## config.mk

```make
export PLATFORM = ihp-sg13g2
export DESIGN_NAME = branch_pred_chooser
export DESIGN_NICKNAME = d
export VERILOG_FILES = /design/src/rtl/branch_pred_chooser.sv
export SDC_FILE = /design/constraint.sdc
export NUM_CORES = 1
export LEC_CHECK = 0
export ABC_CLOCK_PERIOD_IN_PS = 5800
export BUFFER_PORTS_ARGS = -buffer_cell sg13g2_buf_2
export CAP_MARGIN = 25
export CORE_ASPECT_RATIO = 0.9
export CORE_MARGIN = 22
export CORE_UTILIZATION = 30
export CTS_BUF_LIST = sg13g2_buf_4 sg13g2_buf_8
export DETAILED_ROUTE_END_ITERATION = 10
export PLACE_DENSITY = 0.55
export SLEW_MARGIN = 20
export SYNTH_ARGS = -nofsm -noshare
export SYNTH_HDL_FRONTEND = slang
export SYNTH_SLANG_ARGS = --single-unit
```

## constraint.sdc

```tcl
create_clock -name clk -period 5.8 [get_ports clk]
set_input_delay 0.29 -clock clk [delete_from_list [all_inputs] [get_ports clk]]
set_output_delay 0.29 -clock clk [all_outputs]
set_load 0.01 [all_outputs]
```

## src/rtl/branch_pred_chooser.sv

```systemverilog
// Tournament chooser: per-PC saturating confidence counters pick one of NUM_PRED
// component predictions at lookup and are trained against the actual outcome at resolve.
module branch_pred_chooser #(
   parameter int NUM_PRED = 2,
   parameter int IDX_W    = 4,
   parameter int CONF_W   = 2,
   parameter int CNT_W    = 16
) (
   input  logic                clk,
   input  logic                rst,
   input  logic                lookup_valid,
   input  logic [31:0]         lookup_pc,
   input  logic [NUM_PRED-1:0] lookup_pred,
   output logic                pred_valid,
   output logic                pred_taken,
   output logic [2:0]          pred_sel,
   input  logic                res_valid,
   input  logic [31:0]         res_inst,
   input  logic [31:0]         res_pc,
   input  logic                res_taken,
   input  logic [NUM_PRED-1:0] res_pred,
   input  logic                res_final,
   output logic                hit_valid,
   output logic [NUM_PRED-1:0] hit_vec,
   output logic                final_hit,
   output logic [CNT_W-1:0]    branch_cnt,
   output logic [CNT_W-1:0]    mispred_cnt
);

   // Requests are single-cycle valid pulses with no ready: every asserted valid is
   // accepted on that edge, and each result valid is high for exactly one cycle after it.

   localparam int                DEPTH     = 1 << IDX_W;
   localparam logic [CONF_W-1:0] CONF_MAX  = '1;
   localparam logic [CONF_W-1:0] CONF_INIT = CONF_W'(1 << (CONF_W - 1));
   localparam logic [CNT_W-1:0]  CNT_MAX   = '1;
   localparam logic [6:0]        OP_BRANCH = 7'b1100011;

   typedef logic [NUM_PRED-1:0][CONF_W-1:0] entry_t;

   entry_t              conf [DEPTH];
   logic [IDX_W-1:0]    lk_idx;
   logic [IDX_W-1:0]    rs_idx;
   logic                is_branch;
   entry_t              lk_entry;
   logic [2:0]          best_sel;
   logic [CONF_W-1:0]   best_conf;
   logic                best_taken;
   entry_t              rs_entry;
   entry_t              rs_next;
   logic [NUM_PRED-1:0] rs_hit;
   logic                unused_bits;

   assign lk_idx      = lookup_pc[IDX_W+1:2];
   assign rs_idx      = res_pc[IDX_W+1:2];
   assign is_branch   = res_valid && (res_inst[6:0] == OP_BRANCH);
   assign unused_bits = ^{lookup_pc[31:IDX_W+2], lookup_pc[1:0],
                          res_pc[31:IDX_W+2], res_pc[1:0], res_inst[31:7]};

   // Strictly-greater compare keeps the lowest index on ties.
   always_comb begin
      lk_entry   = conf[lk_idx];
      best_sel   = 3'd0;
      best_conf  = lk_entry[0];
      best_taken = lookup_pred[0];
      for (int i = 1; i < NUM_PRED; i++) begin
         if (lk_entry[i] > best_conf) begin
            best_sel   = 3'(i);
            best_conf  = lk_entry[i];
            best_taken = lookup_pred[i];
         end
      end
   end

   always_comb begin
      rs_entry = conf[rs_idx];
      rs_hit   = ~(res_pred ^ {NUM_PRED{res_taken}});
      rs_next  = rs_entry;
      for (int i = 0; i < NUM_PRED; i++) begin
         if (rs_hit[i]) begin
            if (rs_entry[i] != CONF_MAX) rs_next[i] = rs_entry[i] + 1'b1;
         end else begin
            if (rs_entry[i] != '0) rs_next[i] = rs_entry[i] - 1'b1;
         end
      end
   end

   // Lookup reads the registered table, so a same-cycle resolve is seen one cycle later.
   always_ff @(posedge clk or posedge rst) begin
      if (rst) begin
         for (int e = 0; e < DEPTH; e++) begin
            conf[e] <= {NUM_PRED{CONF_INIT}};
         end
      end else if (is_branch) begin
         conf[rs_idx] <= rs_next;
      end
   end

   always_ff @(posedge clk or posedge rst) begin
      if (rst) begin
         pred_valid  <= 1'b0;
         pred_taken  <= 1'b0;
         pred_sel    <= 3'd0;
         hit_valid   <= 1'b0;
         hit_vec     <= '0;
         final_hit   <= 1'b0;
         branch_cnt  <= '0;
         mispred_cnt <= '0;
      end else begin
         pred_valid <= lookup_valid;
         if (lookup_valid) begin
            pred_sel   <= best_sel;
            pred_taken <= best_taken;
         end
         hit_valid <= is_branch;
         if (is_branch) begin
            hit_vec   <= rs_hit;
            final_hit <= (res_final == res_taken);
            if (branch_cnt != CNT_MAX) branch_cnt <= branch_cnt + 1'b1;
            if ((res_final != res_taken) && (mispred_cnt != CNT_MAX)) begin
               mispred_cnt <= mispred_cnt + 1'b1;
            end
         end else if (res_valid) begin
            final_hit <= 1'b0;
         end
      end
   end

endmodule

```

# After elaboration in Yosys (flattened, before gate mapping)
# Cells that the tools add are included.
# op_classes
n_addsub	6
mul	0
div_mod_pow	0
order_cmp	4
eq_ne	7
shift	0
muxes	19
bitwise	4
n_reduce_logical	8
# op_table
cell	n
64-bit bitwise mux	1
16-bit by 1-bit adder with 16-bit output (second input constant)	2
4-bit binary-select mux with 4-bit select	2
16-bit inequality test (second input constant)	2
4-bit two-way mux	5
4-bit demux with 4-bit select	1
2-bit two-way mux	6
5-bit greater-or-equal comparator (second input constant)	2
4-bit inverter with 5-bit output	2
7-bit equality test (second input constant)	1
2-bit nonzero test	3
5-bit by 1-bit less-than comparator with 1-bit output (second input constant)	1
2-bit by 1-bit adder with 2-bit output (second input constant)	2
1-bit two-way mux	4
2-bit inequality test (second input constant)	2
2-bit AND reduction	2
2-bit by 1-bit subtractor with 2-bit output (second input constant)	2
1-bit logical AND	3
2-bit greater-than comparator	1
2-bit inverter	1
2-bit bitwise XOR	1
1-bit equality test	1
1-bit inequality test	1
# word_totals
regBits	105
latch_bits	0
ramBits	0
rom_bits	0
in_bits	106
output_inout_bits	41
word_cells	88
n_memories	0

# Longest topological paths before layout
# Gate-level depths: netlist of run 1.
# logic_depth
ltp_word	8
ltp_mapped	10
ltp_nobuf	7

# Worst setup path before layout of run 1
# Ideal clock, no wire load.
# synth_timing
kind	input port to flip-flop
start	input port res_pc[2]
end	register conf[1] (netlist bit)
setup_time_ps	118
t_arrival_ps	1292
path_slack_ps	4390
stages	8
n_path_buf	3
path_cell_list	buf_16 -> buf_16 -> mux4_1 -> mux4_1 -> nand2b_1 -> a21oi_2 -> buf_8 -> mux2_1
# synth_between
elab_chain_cells	8
# synth_lines
item	line_no	source
start: declaration	19	input logic [31:0] res_pc,
4-bit inverter with 5-bit output (implied by the code) *	76, 95	
4-bit binary-select mux with 4-bit select	76	rs_entry = conf[rs_idx];
4-bit two-way mux (implied by the code) (2 in a row)	76	
2-bit by 1-bit subtractor with 2-bit output, or another cell as far along	83	if (rs_entry[i] != '0) rs_next[i] = rs_entry[i] - 1'b1;
2-bit two-way mux (on tied branches)	83, 81	
2-bit two-way mux	80	if (rs_hit[i]) begin
64-bit bitwise mux *	95	conf[rs_idx] <= rs_next;
end signal: indexed assignment	92	conf[e] <= {NUM_PRED{CONF_INIT}};
end signal: indexed assignment	95	
end: declaration	41	entry_t conf [DEPTH];
# Every way passes the cells marked *; elsewhere a longest branch is shown, timed or not. The select of a mux whose other input is x is not followed.
# A chain may end at the register's enable or synchronous reset.

# Final worst setup path of run 1
# layout_timing
start	input port res_pc[2]
end	register conf[44] (netlist bit)
# Same word-level chain as after synthesis.

==> results.txt, run 1 <==
The clock period could shrink to 2.27 ns. Most common cell after layout, fill and taps aside: sg13g2_dfrbpq_1. The endpoint arrival time on the critical path is 2.39 ns, and the post-detailed-routing wire length is 18400 um. The cell sitting at the root of the clock tree is a sg13g2_buf_8.

The layout has 2050 filler cells. Counting stages on the worst path, the most repeated cell is sg13g2_buf_1. The tools report the total half-perimeter wirelength after legalization and detailed placement as 14500 um.

Dividing the detail-routed via count by the number of cells gives 6.70. The congestion estimate from routability-driven global placement came to 0.518. The analysis attributes to cell leakage a power of 1410 nW. The number of placement rows is 45, and the wire length on Metal4 is 352 um. No sink is reached through more buffers than the 2 on the longest clock path. The final-report setup violation count is 0. The total of warnings raised by yosys was 1; the die outline area was 50300 um^2. For the final net count, the log shows 614.

The final reports fail on fanout limit. Synthesis inferred 103 register bits. The first global-routing pass estimated 27400 um of wire. Summed over all nets, wire length on Metal3 after detailed routing comes to 8820 um.

Residual overflow from global routing: 0. The die is 215 um tall. The number of buffers added on ports works out to 63. After clock tree synthesis, the repair step resized 0 gates. The run finished, with violations left. After synthesis, the mean cell area works out to 23.2 um^2. The class of the tightest hold or removal check is input pin to register. The run gives 0 as the number of post-CTS setup repair buffers. For this run, the share of the core covered by cells in the final layout is 32.8%. The largest single stage delay on the critical path is 0.36 ns.

The core outline area came out at 32300 um^2. Broken down by cell family, the worst path's largest delay share belongs to buffers and inverters. The number of antenna violations at the first check in global routing was 0. The tools report the starting utilization of the core area as 30.2%. The run gives 36 as the unique cell type count in the Yosys netlist. Summing every instance area after synthesis gives 9750 um^2. At the worst endpoint, the required time is 5.92 ns.

The count of nets left with antenna violations once routing finished came out at 0. The kind of capture point of the worst setup path is a register. The repair_antennas step left the layout with diodes totalling 0. Entering global routing, the biggest net connects 17 pins.

Number of buffers and inverters on the critical path: 5. The design draws 1.45 mW. STA classifies the critical path startpoint as an input pin. For this block, the initial DRC count from the detailed router was 187. Summed area of non-filler cells in the final layout: 10600 um^2. The worst-case IR drop observed on VDD is 0.960 mV. The top fanout value on the critical path was 8. The Metal2 wire length is 9240 um, and the via count of the first global-routing pass is 3731. After routing, the total negative slack on setup checks comes to 0 ns. For this design the ratio of total power to cell area is 137 nW/um^2. For this run, design rule violations remaining after detail routing come to 0. The sequential share of the synthesized area came out at 51.7%. Maximum level of the CTS H-tree: 4.

In this run, post-CTS hold repair placed 0 buffers. After detailed routing, the average wire length per cell comes to 35.8 um. The post-route fraction of the period consumed by the critical path was 39.1%; the peak clock frequency supported by timing was 441 MHz.

The proportion of layout cells with a drive suffix above 1 is 18.4%. The worst setup path is of the input pin to register kind. The total routing usage reported by global routing came out at 4.98%.

The I/O pin count was 147. The worst-skew pair later-pin latency was 0.24 ns. Cell depth of the worst min-delay path: 1. The run gives 420 as the number of standard cells after synthesis.

Tap insertion was completed with 0 tapcells. Max-cap violations in this run came to 0. Counting buffers and inverters, the worst setup path is 11 cells deep. Floorplan die width: 234 um. The tightest slew margin relative to the limit is 82.8%. The tools report the vias after detailed routing as 3453. The transition time of the tightest slew-check pin works out to 0.431 ns. TritonCTS built the clock tree. Setup repair after global routing left no endpoint under its margin. Among all stages on the critical path, the largest delay is contributed by sg13g2_buf_1. The first-pass iteration count of the detailed router is 4. The run gives 1 as the number of max-fanout violations in the final report. In the layout the commonest cells are sg13g2_dfrbpq_1 (103), sg13g2_buf_2 (63), sg13g2_mux2_1 (60).

Clock buffer count from CTS: 17. Clock-pin slew was measured on the worst setup and hold paths at 0.03 ns. The critical path goes through buf_2 > buf_1 > buf_1 > buf_1 > mux4_1 > mux4_1 > nand2_1 > nand2_1 > o21ai_1 > buf_1 > mux2_1. For the final database, setup skew stands at 0.00657 ns. The placed instances occupy a cell area of 10100 um^2.

Counting every sink on the clock net gives 103. Measured in cells, the most critical reg-to-reg path has a length of 8. The tools report the count of final hold-check violations as 0. Relative to the synthesized area, the layout overhead comes to 8.45%. The number of max-slew violations in the final report came out at 0.
-- synthesized netlist by cell type (all sizes together) --
master,instances,share of area (%)
a21o,2,0.26
a21oi,4,0.48
a221oi,5,0.74
a22oi,5,0.56
and2,3,0.28
and3,6,0.78
and4,3,0.45
buf,29,4.6
dfrbpq,103,52
inv,11,0.67
mux2,66,12
mux4,28,11
nand2,29,2.2
nand2b,16,1.5
nand3,16,1.5
nand3b,4,0.52
nand4,4,0.45
nor2,14,1.1
nor2b,13,1.2
nor3,8,0.97
nor4,1,0.22
o21ai,16,1.5
or4,2,0.30
tielo,1,0.074
xnor2,21,3.1
xor2,10,1.5
-- cell families (layout without fill, tap and decap cells) --
logic type	count (synthesis)	in the layout	synth area share (%)
and+or+nand+nor	119	119	11.4
xor gates and xnor gates	31	31	4.61
other	1	2	0.0744
buffers and inverters	40	134	5.30
AOI/OAI and AO/OA	32	32	3.53
DFF	103	103	51.7
muxes	94	94	23.3
-- path summary, 6_finish.rpt --
kind | startpoint | to | slack [ns]
worst max-delay path | res_pc[2] | conf[44] | 3.53
worst min-delay path | lookup_valid | pred_valid | 0.19
worst max register to register | mispred_cnt[0] | mispred_cnt[5] | 4.24
worst min register to register | mispred_cnt[12] | mispred_cnt[12] | 0.29
max in group asynchronous | rst | conf[51] | 4.44
min in group asynchronous | rst | mispred_cnt[1] | 0.36
-- layer usage --
layer | track usage [%] | part of all wire [%]
Metal2 | 11.8 | 50
Metal3 | 8.52 | 48
Metal4 | 0 | 1.9
Metal5 | 0 | 0.14
-- layout make-up --
cell class | instances | area (um^2) | share of cell area (%)
clock buffer | 17 | 401 | 3.79
timing repair buffer | 97 | 818 | 7.74
clock inverter | 9 | 49.0 | 0.463
sequential | 103 | 5050 | 47.7
multi-input combinational | 276 | 4180 | 39.6
tie | 2 | 14.5 | 0.137
inverter | 11 | 65.3 | 0.617
-- metrics by stage --
step                      std cells  hold slack [ns]  setup WS [ns]
after detailed placement        489            0.278           3.29
after floorplan                 421            0.291           3.53
after global routing            515            0.173           3.39
after global placement          489            0.277           3.31
after CTS                       515            0.172           3.53
final                           515            0.187           3.53
-- sequential cells by signal (all words and copies together) (netlist names) --
signal and cells:
branch_cnt 16, conf 64, final_hit 1, pred_taken 1
hit_valid 1, hit_vec 2, pred_valid 1, pred_sel 1
mispred_cnt 16
-- power breakdown --
part           internal (mW)  switching [mW]  total, mW
registers              0.971         0.00497      0.976
clock network          0.218           0.176      0.396
logic                 0.0399          0.0392     0.0792
total                   1.23           0.220       1.45
(Power assumes the default switching activity.)
==> run 2, diff against run 1 <==
--- a/config.mk
+++ b/config.mk
@@ -5,7 +5,8 @@
 export SDC_FILE = /design/constraint.sdc
 export NUM_CORES = 1
 export LEC_CHECK = 0
-export ABC_CLOCK_PERIOD_IN_PS = 5800
+export ABC_AREA = 1
+export ABC_CLOCK_PERIOD_IN_PS = 2300
 export BUFFER_PORTS_ARGS = -buffer_cell sg13g2_buf_2
 export CAP_MARGIN = 25
 export CORE_ASPECT_RATIO = 0.9
==> constraint.sdc (replaced) <==
create_clock -name clk -period 2.3 [get_ports clk]
set_input_delay 0.115 -clock clk [delete_from_list [all_inputs] [get_ports clk]]
set_output_delay 0.115 -clock clk [all_outputs]
set_load 0.01 [all_outputs]
==> run 2 against run 1 <==
  * The flow still finishes with violations (fanout limit)
  * Sequential cell count is the same
  * Count of clock-buffer cells in the layout unchanged
  * Sequential share of layout area is 2.7 points lower
  * Utilization rose by 1.4 points
  * Clock power increased to 2.5 times the previous value
  * Non-clock buffer count increased by 21
  * First-iteration DRC count fell by 22%
  * Critical path type is now register to register
  * Critical endpoint is now mispred_cnt[3]
  * Largest power group unchanged
==> results.txt, run 2 <==
The area of the mapped netlist is 10100 um^2 (was 9750 um^2), and the post-synthesis mux area share is 0.359% (was 23.3%). The relative area change from synthesis to final layout is 11.0% (was 8.45%). Summed area of non-filler cells in the final layout: 11200 um^2 (was 10600 um^2).

The CTS clock-pin slew for the worst setup and hold paths works out to 0.03 ns (about the same). The run gives 17 (unchanged) as the maximum number of pins on one net before global-route repair. The largest delay contributor family on the critical path was simple AND/OR/NAND/NOR gates (was buffers and inverters). Most frequent cells in the layout: sg13g2_nand2_1 (139), sg13g2_dfrbpq_1 (103), sg13g2_nand3_1 (81) (was sg13g2_dfrbpq_1 (103), sg13g2_buf_2 (63), sg13g2_mux2_1 (60)). The logs give 2 (unchanged) for the buffer depth of the longest clock path and 0 (unchanged) for the residual overflow from global routing.

For the first-pass iteration count of the detailed router, the log shows 4 (unchanged). The first-pass GRT wire length was 33600 um (was 27400 um). The run gives 45 (unchanged) as the number of placement rows.

The tools report the root cell of the clock tree as sg13g2_buf_8 (unchanged). The total power draw came out at 3.67 mW (was 1.45 mW). Number of max-fanout violations in the final report: 1 (unchanged). The area fraction in compound gates after synthesis works out to 13.6% (was 3.53%).

The kind of capture point of the worst setup path was a register (unchanged). The synthesized area per cell works out to 14.9 um^2 (was 23.2 um^2). Register name with the most flops: conf (unchanged).

The area after detailed placement was 10700 um^2 (was 10100 um^2). Cells along the critical path: nand2_2 > nor3_2 > nand4_1 > nor3_2 > nand4_1 > nor3_2 > nand3_1 > buf_4 > nand3_1 > nand2_1 (was buf_2 > buf_1 > buf_1 > buf_1 > mux4_1 > mux4_1 > nand2_1 > nand2_1 > o21ai_1 > buf_1 > mux2_1). The proportion of layout cells with a drive suffix above 1 works out to 12.3% (was 18.4%). Class of the tightest hold or removal check: input pin to register (unchanged). The area fraction in and, or, nand and nor cells after synthesis is 26.0% (was 11.4%). TritonCTS built the clock tree. The number of max-slew violations in the final report is 0 (unchanged), and the maximum resistive drop on vdd is 5.75 mV (was 0.960 mV). Tightest slew margin relative to the limit: 85.9% (was 82.8%). The sort of element at the start of the critical path is a register (was an input pin). The run gives 0 (unchanged) as the well tap count.

The run gives 50.0% (was 51.7%) as the sequential share of the synthesized area. The logs give 0 (unchanged) for the count of cells resized by post-cts repair and 0.477 (was 0.518) for the final RePlAce weighted congestion. The via count of the first global-routing pass was 5121 (was 3731). The most numerous cell in the Yosys netlist is sg13g2_nand2_1 (was sg13g2_dfrbpq_1).

The run gives 0 (unchanged) as the number of inserted diodes. The remaining antenna violation count after routing came out at 0 (unchanged). Violated checks: fanout limit (unchanged).

The peak clock frequency supported by timing is 499 MHz, and the setup TNS is 0 ns (unchanged). For the total of warnings raised by yosys, the log shows 1 (unchanged). The post-route fraction of the period consumed by the critical path is 87.2%. Setup repair after global routing left no endpoint under its margin.

The core outline area was 32800 um^2 (was 32300 um^2); the number of buffers added on ports was 63 (unchanged). Via count normalized by instance count: 6.13 (was 6.70). The I/O pin count came out at 147 (unchanged). The die outline area is 51800 um^2 (was 50300 um^2).

The run gives 4 (unchanged) as the maximum level of the CTS H-tree. Most numerous cell types in the synthesized netlist: sg13g2_nand2_1 (139), sg13g2_dfrbpq_1 (103), sg13g2_nand3_1 (81) (was sg13g2_dfrbpq_1 (103), sg13g2_mux2_1 (60), sg13g2_nand2_1 (29)). The worst-case clock skew was 0.0112 ns (was 0.00657 ns). The sink count of the clock tree is 103 (unchanged), and the maximum cell stage delay along the critical path is 0.29 ns (was 0.36 ns).

The placement-stage worst setup slack is 0.289 ns (was 3.29 ns), and the flip-flop count of the largest register, all copies and words added is 64 (unchanged). The clock buffer count from CTS was 17 (unchanged). For the total routing usage reported by global routing, the log shows 5.66% (was 4.98%). The tools report the worst hold-check slack as 0.0969 ns (was 0.187 ns). Cell area power density: 327 nW/um^2 (was 137 nW/um^2). The final net count was 888 (was 614); the vias after detailed routing was 4833 (was 3453). The flow ran to the end, but the final reports show violations. Dominant cells by area after synthesis: sg13g2_dfrbpq_1 (50%), sg13g2_nand2_1 (10%), sg13g2_nand3_1 (7.3%), sg13g2_o21ai_1 (5.7%), sg13g2_a21oi_1 (4.4%) (was sg13g2_dfrbpq_1 (52%), sg13g2_mux2_1 (11%), sg13g2_mux4_1 (11%), sg13g2_xnor2_1 (3.1%), sg13g2_nand2_1 (2.2%)). The run gives 2.12 ns (was 2.39 ns) as the endpoint arrival time on the critical path. The detailed-route wire length per cell came out at 27.0 um (was 35.8 um). The number of buffers and inverters on the critical path came out at 1 (was 5).

The layout filler cell count is 2172 (was 2050), and the post-route minimum period is 2.00 ns. The post-detailed-routing wire length is 21300 um (was 18400 um). The number of violations of the max-capacitance limit is 0 (unchanged), and the number of antenna violations at the first check in global routing is 0 (unchanged). The worst-skew pair later-pin latency came out at 0.24 ns (about the same).

The dominant combinational cell family by area after synthesis is simple AND/OR/NAND/NOR gates (was multiplexers). Most repeated library cell on the critical path: sg13g2_nor3_2 (was sg13g2_buf_1). The leakage component of the power was 1380 nW (was 1410 nW); the required time of the worst setup path was 2.42 ns (was 5.92 ns). The number of DRC violations after detailed-routing iteration 0 is 145 (was 187). The tools report the number of design rule violations left after detail routing as 0 (unchanged). Cell type with the largest total area after synthesis: sg13g2_dfrbpq_1 (unchanged). The xor/xnor cell area share of the yosys netlist was 3.16% (was 4.61%).

Unique cell type count in the Yosys netlist: 29 (was 36). Flip-flop cell with the highest count after synthesis: sg13g2_dfrbpq_1 (unchanged). The startpoint-to-endpoint class of the critical path is register to register (was input pin to register). The floorplan die width was 237 um (was 234 um); the top fanout value on the critical path was 8 (unchanged).

The transition time of the tightest slew-check pin works out to 0.354 ns (was 0.431 ns). Registers with the highest flip-flop counts: conf x64, branch_cnt x16, mispred_cnt x16 (unchanged). The total half-perimeter wirelength after legalization and detailed placement came out at 16600 um (was 14500 um).

The most common cell after layout, fill and taps aside is sg13g2_nand2_1 (was sg13g2_dfrbpq_1). The run gives 678 (was 420) as the number of standard cells after synthesis. The post-synthesis register bit count was 103 (unchanged); the starting utilization of the core area was 30.8% (was 30.2%). The run gives 0 (unchanged) as the count of final hold-check violations. The chip height works out to 218 um (was 215 um).

Slowest library cell on the worst path: sg13g2_nand3_1 (was sg13g2_buf_1). The final-report setup violation count came out at 0 (unchanged). For the final worst slack, the log shows 0.295 ns (was 3.53 ns).

The proportion of netlist area held by the largest area contributor is 50.0% (was 51.7%).
## run 2: cell types whose count changed after synthesis, sizes merged, moves of 28 or more
cell / before / now
a21oi: 4 / 49
inv: 11 / 63
mux2: 66 / 2
mux4: 28 / 0
nand2: 29 / 144
nand3: 16 / 81
o21ai: 16 / 63
## run 2: final timing paths
path,start,to,slack (ns),cells past startpoint
min in group asynchronous,rst,conf[55],0.38,3
max,mispred_cnt[0],mispred_cnt[3],0.30,10
max in group asynchronous,rst,mispred_cnt[3],1.37,5
min,res_valid,final_hit,0.1,3
min reg2reg,pred_taken,pred_taken,0.29,2
max reg2reg,mispred_cnt[0],mispred_cnt[3],0.30,10
## run 2: metal layers
| layer | routed length (um) | share of wire [%] | global-route usage (%) |
|---|---|---|---|
| Metal4 | 341 | 1.6 | 0 |
| Metal2 | 10700 | 50 | 12.8 |
| Metal5 | 0 | 0 | 0 |
| Metal3 | 10300 | 48 | 10.1 |
## run 2: final cells by class
| class | count | area, um^2 | area share, % |
|---|---|---|---|
| inverter | 63 | 347 | 3.09 |
| multi-input combinational | 477 | 4350 | 38.8 |
| timing repair buffer | 118 | 998 | 8.90 |
| clock inverter | 9 | 49.0 | 0.437 |
| sequential | 103 | 5050 | 45.0 |
| tie | 2 | 14.5 | 0.129 |
| clock buffer | 17 | 401 | 3.58 |
## run 2: where the power goes
group | internal (mW) | switching (mW)
clock network | 0.551 | 0.443
registers | 2.45 | 0.0142
logic | 0.0698 | 0.141
## run 2: logic make-up after synthesis
kind of cell,after synthesis
buf+inv,97
compound gates,145
flops,103
other cells,1
mux,2
xor+xnor,22
simple gates,308
## run 2: per-stage QoR
step | instances | utilization (%)
2_1_floorplan | 679 | -
3_3_place_gp | 762 | 32.7
3_5_place_dp | 762 | 32.7
4_1_cts | 789 | 34.2
5_1_grt | 789 | 34.2
6_report | 789 | 34.2
## run 2: worst min-delay path, delay by kind of cell
family / cells / cell delay (ns)
AND/OR/NAND/NOR: 1 / 0.06
buffers and inverters: 1 / 0.06
AO/OA/AOI/OAI: 1 / 0.05
## run 2: what timing repair did
action                    CTS  global route
setup buffers               0             0
hold endpoints to repair    1             0
hold buffers                1             0
==> run 3, diff against run 2 <==
--- a/config.mk
+++ b/config.mk
@@ -15,7 +15,6 @@
 export CTS_BUF_LIST = sg13g2_buf_4 sg13g2_buf_8
 export DETAILED_ROUTE_END_ITERATION = 10
 export PLACE_DENSITY = 0.55
-export SLEW_MARGIN = 20
 export SYNTH_ARGS = -nofsm -noshare
 export SYNTH_HDL_FRONTEND = slang
 export SYNTH_SLANG_ARGS = --single-unit
==> constraint.sdc (replaced) <==
create_clock -name clk -period 2.3 [get_ports clk]
set_input_delay 0.23 -clock clk [delete_from_list [all_inputs] [get_ports clk]]
set_output_delay 0.23 -clock clk [all_outputs]
set_load 0.01 [all_outputs]
==> run 3 against run 2 <==
  * The flow still finishes with violations (fanout limit)
  * Sequential power is essentially flat
  * Clock skew is 0.0078 ns lower
  * Via count decreased by 0.43%
  * Count of clock-buffer cells in the layout unchanged
  * Largest power group unchanged
==> results.txt, run 3 (same netlist as run 2, synthesis figures left out) <==
The flow ran to the end, but the final reports show violations. Violated checks: fanout limit (unchanged). The launching point of the worst reg2reg path is branch_cnt[0] (was mispred_cnt[0]).

The logs give 0 (unchanged) for the count of final hold-check violations and 888 (unchanged) for the final net count. Maximum resistive drop on vdd: 11.6 mV (was 5.75 mV). The number of post-CTS setup repair buffers came out at 0 (unchanged). The number of buffers added to fix hold violations after cts is 0 (was 1). The tools report the reg-to-reg endpoint as branch_cnt[6] (was mispred_cnt[3]). The via count of the first global-routing pass was 4929 (was 5121); the first-pass iteration count of the detailed router was 4 (unchanged).

The relative area change from synthesis to final layout is 10.8% (was 11.0%). For the starting utilization of the core area, the log shows 30.8% (unchanged). The run gives 0 (unchanged) as the number of antenna violations at the first check in global routing. The endpoint of the most critical setup path was branch_cnt[6] (was mispred_cnt[3]). The final standard cell utilization of the core is 34.1% (was 34.2%). For the final RePlAce weighted congestion, the log shows 0.478 (was 0.477). The global routing Metal2 resource utilization is 12.9% (was 12.8%). For the maximum number of pins on one net before global-route repair, the log shows 17 (unchanged). Setup repair after global routing left no endpoint under its margin.

The path depth of the worst reg2reg path was 15 (was 10). The cell area power density came out at 329 nW/um^2 (was 327 nW/um^2). The number of DRC violations after detailed-routing iteration 0 is 200 (was 145), and the total half-perimeter wirelength after legalization and detailed placement is 16700 um (was 16600 um). The logs give 2.12 ns (about the same) for the endpoint arrival time on the critical path and 0 (unchanged) for the residual overflow from global routing.

The root cell of the clock tree is sg13g2_buf_8 (unchanged). The tools report the maximum level of the CTS H-tree as 4 (unchanged). The I/O pin count is 147 (unchanged). Most common cell after layout, fill and taps aside: sg13g2_nand2_1 (unchanged).

The CTS clock-pin slew for the worst setup and hold paths is 0.03 ns (about the same), and the worst hold-check slack is 0.113 ns (was 0.0969 ns). Well tap count: 0 (unchanged). The leakage component of the power is 1390 nW (was 1380 nW), and the floorplan die width is 237 um (unchanged). The class of the tightest hold or removal check was input pin to register (unchanged).

For the buffer depth of the longest clock path, the log shows 2 (unchanged). For the clock buffer count from CTS, the log shows 17 (unchanged). The sink count of the clock tree was 103 (unchanged). The area after detailed placement is 10700 um^2 (about the same). The register name with the most flops was conf (unchanged). Most frequent cells in the layout: sg13g2_nand2_1 (139), sg13g2_dfrbpq_1 (103), sg13g2_nand3_1 (81) (unchanged). TritonCTS built the clock tree. Metal3 layer usage reported by global route: 9.83% (was 10.1%). The proportion of layout cells with a drive suffix above 1 is 12.4% (was 12.3%).

The logs give 32800 um^2 (unchanged) for the core outline area and 11200 um^2 (about the same) for the summed area of non-filler cells in the final layout. The number of design rule violations left after detail routing is 0 (unchanged). Tightest slew margin relative to the limit: 84.0% (was 85.9%). The worst-case clock skew is 0.00343 ns (was 0.0112 ns), and the worst-skew pair later-pin latency is 0.23 ns (was 0.24 ns). The die outline area is 51800 um^2 (unchanged). The vias after detailed routing is 4812 (was 4833). The Metal4 usage was 0% (unchanged). The transition time of the tightest slew-check pin was 0.400 ns (was 0.354 ns). Registers with the highest flip-flop counts: conf x64, branch_cnt x16, mispred_cnt x16 (unchanged).

The post-route fraction of the period consumed by the critical path was 87.1% (was 87.2%); the number of violations of the max-capacitance limit was 0 (unchanged). The remaining antenna violation count after routing came out at 0 (unchanged). The total routing usage reported by global routing was 5.62% (was 5.66%); the peak clock frequency supported by timing was 499 MHz (about the same).

The slack of the worst reg-to-reg path is 0.30 ns (about the same). The tools report the layout filler cell count as 2170 (was 2172). The first-pass GRT wire length is 33100 um (was 33600 um), and the setup TNS is 0 ns (unchanged).

The logs give 0 (unchanged) for the count of cells resized by post-cts repair and 1 (unchanged) for the number of max-fanout violations in the final report. Number of buffers added on ports: 63 (unchanged). Chip height: 218 um (unchanged). The startpoint-to-endpoint class of the critical path is register to register (unchanged). The final-report setup violation count is 0 (unchanged). The run gives 0 (unchanged) as the number of inserted diodes.

The kind of capture point of the worst setup path was a register (unchanged). For the number of placement rows, the log shows 45 (unchanged). Sort of element at the start of the critical path: a register (unchanged). The run gives 21500 um (was 21300 um) as the post-detailed-routing wire length. The placement-stage worst setup slack came out at 0.252 ns (was 0.289 ns). The run gives 0.297 ns (was 0.295 ns) as the final worst slack.

The number of max-slew violations in the final report is 0 (unchanged). The tools report the launching instance or port of the critical path as branch_cnt[0] (was mispred_cnt[0]). The detailed-route wire length per cell works out to 27.2 um (was 27.0 um). The layer carrying the most global-route usage was Metal2 (unchanged).

The via count normalized by instance count was 6.10 (was 6.13). The flip-flop count of the largest register, all copies and words added is 64 (unchanged). The post-route minimum period works out to 2.00 ns (about the same). The required time of the worst setup path is 2.42 ns (about the same).

The top fanout value on the critical path came out at 8 (unchanged).
[run 3: report_power, final]
group          switching [mW]  internal, mW  total, mW
combinational           0.142        0.0694      0.211
clock                   0.453         0.551       1.01
sequential             0.0142          2.45       2.46
[run 3: per-stage QoR]
stage          instances  total power, mW
2_1_floorplan        679             2.62
6_report             789             3.68
4_1_cts              789             3.72
5_1_grt              789             3.80
3_3_place_gp         763             2.70
3_5_place_dp         763             2.70
[run 3: worst min-delay path by stage]
stage | startpoint | end | slack (ns) | cells after the start
floorplan | lookup_valid | pred_valid | 0.26 | 0
global placement | conf[41] | conf[41] | 0.28 | 2
detailed placement | conf[33] | conf[33] | 0.28 | 2
CTS | lookup_valid | pred_valid | 0.09 | 1
global route | lookup_valid | pred_valid | 0.08 | 1
finish | lookup_valid | pred_valid | 0.11 | 1
[run 3: area by class of cell]
| type | count | area [um^2] | share of cell area (%) |
|---|---|---|---|
| Clock inverter | 9 | 49.0 | 0.438 |
| Inverter | 63 | 347 | 3.10 |
| Clock buffer | 17 | 401 | 3.58 |
| Sequential cell | 103 | 5050 | 45.1 |
| Multi-Input combinational cell | 477 | 4350 | 38.9 |
| Tie cell | 2 | 14.5 | 0.130 |
| Timing Repair Buffer | 118 | 985 | 8.80 |
[run 3: worst max-delay path, cell delays in order, from the launching register on]
cell and delay, ns:
sg13g2_dfrbpq_1 0.24, sg13g2_nand2_2 0.07, sg13g2_nor2b_1 0.11, sg13g2_nand2_1 0.12
sg13g2_nor2b_2 0.08, sg13g2_nand2_1 0.09, sg13g2_nor2b_1 0.11, sg13g2_nand2_1 0.11
sg13g2_nor2b_2 0.11, sg13g2_nand4_1 0.13, sg13g2_nor2_1 0.11, sg13g2_nand3_1 0.16
sg13g2_buf_1 0.15, sg13g2_buf_1 0.16, sg13g2_nand3_1 0.08, sg13g2_nand2_1 0.06
[run 3: metal layers]
layer,up-vias,wire [um]
Metal5,-,0
Metal4,0,660
Metal3,80,10300
Metal2,2163,10600
Metal1,2569,-
